## src/rtl/register_file_if.sv

```systemverilog
// Writeback-to-register-file and decode read-port bundle.
// master: pipeline side driving writes/read indices; slave: the register file.
interface register_file_if #(
    parameter int unsigned XLEN = 64
);
    logic            wb_RegWrite;
    logic [4:0]      wb_rd;
    logic [XLEN-1:0] wb_registerout;
    logic [4:0]      rs1_addr;
    logic [4:0]      rs2_addr;
    logic [XLEN-1:0] rs1_data;
    logic [XLEN-1:0] rs2_data;
    logic            init_busy;

    modport master (
        output wb_RegWrite, wb_rd, wb_registerout, rs1_addr, rs2_addr,
        input  rs1_data, rs2_data, init_busy
    );

    modport slave (
        input  wb_RegWrite, wb_rd, wb_registerout, rs1_addr, rs2_addr,
        output rs1_data, rs2_data, init_busy
    );
endinterface

```

## src/rtl/register_file.sv

```systemverilog
// Integer register file: post-reset clear sweep of x1..x31, two combinational read ports.
// Define REGFILE_BYPASS_EN to forward same-cycle writeback data to matching read ports.
module register_file #(
    parameter int unsigned XLEN  = 64,
    parameter int unsigned NREGS = 32
) (
    input  logic              clk,
    input  logic              reset,
    register_file_if.slave    bus
);
    typedef enum logic {
        CLEAR = 1'b0,
        READY = 1'b1
    } state_t;

    state_t          r_state;
    logic [4:0]      r_clr_idx;
    logic            r_init_busy;
    logic [XLEN-1:0] r_regs [1:NREGS-1];

    logic            w_wr_en;
    logic            w_rd_en;
    logic [XLEN-1:0] w_rs1_data;
    logic [XLEN-1:0] w_rs2_data;

    assign w_wr_en = bus.wb_RegWrite && (bus.wb_rd != '0);
    // Reads are gated while reset is high so the ports show zero even before the FSM returns to CLEAR.
    assign w_rd_en = (r_state == READY) && !reset;

    always_ff @(posedge clk) begin
        if (reset) begin
            r_state     <= CLEAR;
            r_clr_idx   <= 5'd1;
            r_init_busy <= 1'b1;
        end else begin
            case (r_state)
                CLEAR: begin
                    r_regs[r_clr_idx] <= '0;
                    r_clr_idx         <= r_clr_idx + 5'd1;
                    if (r_clr_idx == 5'(NREGS - 1)) begin
                        r_state     <= READY;
                        r_init_busy <= 1'b0;
                    end
                end
                READY: begin
                    if (w_wr_en) begin
                        r_regs[bus.wb_rd] <= bus.wb_registerout;
                    end
                end
                default: begin
                    r_state     <= CLEAR;
                    r_clr_idx   <= 5'd1;
                    r_init_busy <= 1'b1;
                end
            endcase
        end
    end

    always_comb begin
        w_rs1_data = '0;
        w_rs2_data = '0;
        if (w_rd_en) begin
            if (bus.rs1_addr != '0) begin
                w_rs1_data = r_regs[bus.rs1_addr];
            end
            if (bus.rs2_addr != '0) begin
                w_rs2_data = r_regs[bus.rs2_addr];
            end
`ifdef REGFILE_BYPASS_EN
            if (w_wr_en && (bus.wb_rd == bus.rs1_addr)) begin
                w_rs1_data = bus.wb_registerout;
            end
            if (w_wr_en && (bus.wb_rd == bus.rs2_addr)) begin
                w_rs2_data = bus.wb_registerout;
            end
`else
`endif
        end
    end

    assign bus.rs1_data  = w_rs1_data;
    assign bus.rs2_data  = w_rs2_data;
    assign bus.init_busy = r_init_busy;
endmodule

```

## src/flat_wrapper.sv

```systemverilog
// flat-port wrapper written by rule: the top's interface ports become plain ports
module register_file_flat 
#(
    parameter int unsigned XLEN  = 64,
    parameter int unsigned NREGS = 32
)
  (clk, reset, bus_wb_RegWrite, bus_wb_rd, bus_wb_registerout, bus_rs1_addr, bus_rs2_addr, bus_rs1_data, bus_rs2_data, bus_init_busy);
  register_file_if #(.XLEN(XLEN)) bus_i ();
  input  logic clk;
  input  logic reset;
  input wire logic [$bits(bus_i.wb_RegWrite)-1:0] bus_wb_RegWrite;
  input wire logic [$bits(bus_i.wb_rd)-1:0] bus_wb_rd;
  input wire logic [$bits(bus_i.wb_registerout)-1:0] bus_wb_registerout;
  input wire logic [$bits(bus_i.rs1_addr)-1:0] bus_rs1_addr;
  input wire logic [$bits(bus_i.rs2_addr)-1:0] bus_rs2_addr;
  output wire logic [$bits(bus_i.rs1_data)-1:0] bus_rs1_data;
  output wire logic [$bits(bus_i.rs2_data)-1:0] bus_rs2_data;
  output wire logic [$bits(bus_i.init_busy)-1:0] bus_init_busy;
  assign bus_i.wb_RegWrite = bus_wb_RegWrite;
  assign bus_i.wb_rd = bus_wb_rd;
  assign bus_i.wb_registerout = bus_wb_registerout;
  assign bus_i.rs1_addr = bus_rs1_addr;
  assign bus_i.rs2_addr = bus_rs2_addr;
  assign bus_rs1_data = bus_i.rs1_data;
  assign bus_rs2_data = bus_i.rs2_data;
  assign bus_init_busy = bus_i.init_busy;
  register_file #(.XLEN(XLEN), .NREGS(NREGS)) u_core (.clk(clk), .reset(reset), .bus(bus_i));
endmodule
```

## config.mk

```make
export PLATFORM = asap7
export DESIGN_NAME = register_file_flat
export DESIGN_NICKNAME = d
export VERILOG_FILES = /design/src/rtl/register_file_if.sv /design/src/rtl/register_file.sv /design/src/flat_wrapper.sv
export SDC_FILE = /design/constraint.sdc
export NUM_CORES = 2
export LEC_CHECK = 0
export BUFFER_PORTS_ARGS = -buffer_cell BUFx2_ASAP7_75t_R
export CORE_ASPECT_RATIO = 1.1
export CORE_MARGIN = 1
export CORE_UTILIZATION = 45
export CORNER = TC
export CTS_CLUSTER_DIAMETER = 25
export DETAILED_ROUTE_END_ITERATION = 8
export HOLD_SLACK_MARGIN = 10.0
export PLACE_DENSITY_LB_ADDON = 0.12
export SLEW_MARGIN = 10
export SYNTH_ARGS = -nofsm -noshare
export SYNTH_HDL_FRONTEND = slang
export SYNTH_SLANG_ARGS = --single-unit
export TNS_END_PERCENT = 50
```

## constraint.sdc

```tcl
# times in ps, capacitances in fF
create_clock -name clk -period 380 [get_ports clk]
set_input_delay 57 -clock clk [delete_from_list [all_inputs] [get_ports clk]]
set_output_delay 57 -clock clk [all_outputs]
set_load 2 [all_outputs]
```

==> results.toml <==
[outcome]
status = "complete, but fails checks"
violations = "setup timing"

[die]
initial_utilization_pct = 45.1
coreArea_um2 = 3700
fp.dieH_um = 65.9
fp-row-count = 236
pin_count = 211
die_x_um = 60.1
dieArea_um2 = 3960

[cts]
cts_root_buf = "BUFx16f"
cts_tree = "done"
cts_buffer_depth = 4
clk_latency_ps = 132
cts.sinks = 1991
clkSlewWorstSetupHoldPaths_ps = 19
numCtsBuffers = 116
cts.htree.levels = 3

[synth]
ys.flop_type = "DFFHQNx1"
async_flop_share_pct = 0
syn_inst = 13800
synth_simple_gate_area_share_pct = 25.3
synth.area.top_cells = "DFFHQNx1, NAND2x1, OA21x2"
synth_comb_area_leader = "compound AO/OA/AOI/OAI gates"
netlist_area_um2 = 1670
synth.top_cell.area_share_pct = 34.8
synth_compound_area_share_pct = 30.8
yosys_warnings = 1
synth.largest_area_cell = "DFFHQNx1"
synth_fp_nets = 13900
synth-xor-area-share_pct = 0.00961
postSynthAreaPerCell_um2 = 0.121
synth_most_common_cell = "NAND2x1"
ys_seq_area_share_pct = 34.8
synth_seq_cells = 1991
synthTopCellsByCount = "NAND2x1, OA21x2, DFFHQNx1"
synthAdderAreaFrac_pct = 0
post_synth_num_cell_types = 37

[critical_path]
critPathSlowestCell = "DFFHQNx1"
cp_cell_sequence = "NOR2x2 -> BUFx6f -> AND2x6 -> BUFx12f -> BUFx3 -> AND3x1 -> OA33x2 -> BUFx6f"
r2r_slack_ps = -74
cp_max_fo = 6
path_class = "reg2out"
critPathRequiredTime_ps = 323
slowest_delay_ps = 63
reg2reg_from = "u_core.r_state$_SDFF_PP0_"
crit_path_start_kind = "flop"
end_kind = "output port"
critPathLaunch = "u_core.r_state$_SDFF_PP0_"
crit_top_cell = "BUFx6f"
worstPathArrival_ps = 444

[route]
drc = 0
routed_wl_um = 61600
ant_nets = 0
wl_per_cell_um = 4.01
dr.pass1.iters = 5
vias = 141000
drt_iter0_markers = 3178
vias_per_cell = 9.15

[sta]
max_slew_margin_pct = 56.0
period_needed_ps = 501
grt_setup_unrepaired = "true"
fin_worst_skew_ps = 14.4
whs_ps = 28.7
hold_viol = 0
final_max_slew_viol_count = 0
min_period_over_period_pct = 132
setup_viol = 2109
worst_slew_pin_slew_ps = 141
tns_ps = -99924
setup_ws_ps = -121
fmax_ghz = 2.00

[global_routing]
grt_util_m4_pct = 6.29
m3_usage_pct = 35.3
grt_busiest_layer = "M2"
grt_pass1_wl_um = 81100
grt_max_degree = 48
grt_pass1_vias = 116000
overflow = 0
grt.total_usage_pct = 17.3
use_m2_pct = 39.1

[place]
dpl_worst_slack_ps = -96.4
io_buffers = 210
postPlaceCellArea_um2 = 1760
gp_congestion = 0.630
dp_cells = 14700
hpwl_um = 42100

[finish]
nNetsFinal = 14600
multi_input_area_um2 = 949
register_area_um2 = 581
final_cell_area_um2 = 1890
final_cells = 15400
num-fill-cells = 18600
area_growth_pct = 13.4
final_layout_size_suffix_gt1_share_pct = 45.2
diodes = 0

[power]
pwr_density_cell_nw_per_um2 = 10100
p_leak_nw = 2080
ir_drop_mv = 6.81

[worst_hold_path]
hp-class = "in2reg"
hold_path_startpoint = "bus_wb_registerout[59]"

[run]
cap_violations = 0
[power by group]
| part | switching (mW) | internal [mW] | total (mW) | leakage [nW] |
|---|---|---|---|---|
| Sequential | 0.951 | 7.75 | 8.70 | 435 |
| Combinational | 1.77 | 2.58 | 4.35 | 1540 |
| Clock | 2.42 | 3.69 | 6.11 | 103 |
[metal layers]
metal / share of wire [%] / vias to the layer above / wire, µm
M1: - / 48400 / -
M6: 0.023 / 6 / 14
M5: 3.1 / 20 / 1940
M4: 15 / 1097 / 9070
M2: 34 / 79600 / 21100
M7: 0.0032 / - / 2
M3: 48 / 11500 / 29500
[repair_timing]
action,CTS,global route
resized for setup,446,329
endpoints found under the setup margin,1935,2104
hold buffers,176,0
pin swaps,154,85
endpoints found under the hold margin,1991,0
cloned,8,47
setup buffers,118,97
[final cells by class]
type | instances | area share [%]
timing repair buffer | 2049 | 12.7
multi-input combinational | 9594 | 50.1
inverter | 813 | 1.90
clock inverter | 30 | 0.196
tap | 710 | 1.09
sequential | 1991 | 30.7
clock buffer | 181 | 3.30
[path summary, 6_finish.rpt]
| path | cells after the start | endpoint |
|---|---|---|
| worst max-delay path | 8 | bus_rs1_data[27] |
| worst min-delay path | 6 | u_core.r_regs[10][59]$_DFFE_PP_ |
| worst max register to register | 10 | u_core.r_regs[8][32]$_DFFE_PP_ |
| worst min register to register | 2 | u_core.r_regs[12][42]$_DFFE_PP_ |
[stage by stage]
stage                     util, %  power, mW
after global routing         51.2       19.5
after floorplan                 -       12.4
after global placement       47.5       13.0
after CTS                    50.4       19.1
final                        51.2       19.2
after detailed placement     47.5       13.1
[state kept, by name (all words and copies together) (netlist names)]
register	count
u_core.bus.init_busy	1
u_core.r_regs	1984
u_core.r_clr_idx	5
u_core.r_state	1
[layout by cell type, fill, tap and decap left out, types with 82 or more instances in the layout]
cell type / n
NOR2x1: 345
AO21x1: 992
OR3x1: 155
NAND2x1: 2941
BUFx3: 869
AND2x2: 737
OA21x2: 2049
DFFHQNx1: 1991
OA211x2: 1314
AOI22x1: 159
AND3x1: 119
OR2x2: 82
BUFx12f: 85
BUFx24: 119
BUFx6f: 768
INVx1: 803
OAI21x1: 90
BUFx2: 270
OR5x1: 124
OR4x1: 126
[cell families (layout without fill, tap and decap cells)]
| family | after synthesis | in the layout |
|---|---|---|
| AO/OA/AOI/OAI | 4824 | 4824 |
| XOR/XNOR | 1 | 1 |
| buffers and inverters | 2229 | 3073 |
| flip-flops | 1991 | 1991 |
| AND/OR/NAND/NOR | 4768 | 4769 |
[critical path, delay by kind of cell, from the launching register on]
family | cells | cell delay [ps]
and+or+nand+nor | 3 | 78
buffers and inverters | 4 | 103
AOI/OAI and AO/OA | 1 | 50
DFF | 1 | 63
Note: power is estimated with default switching activity, not from simulation.
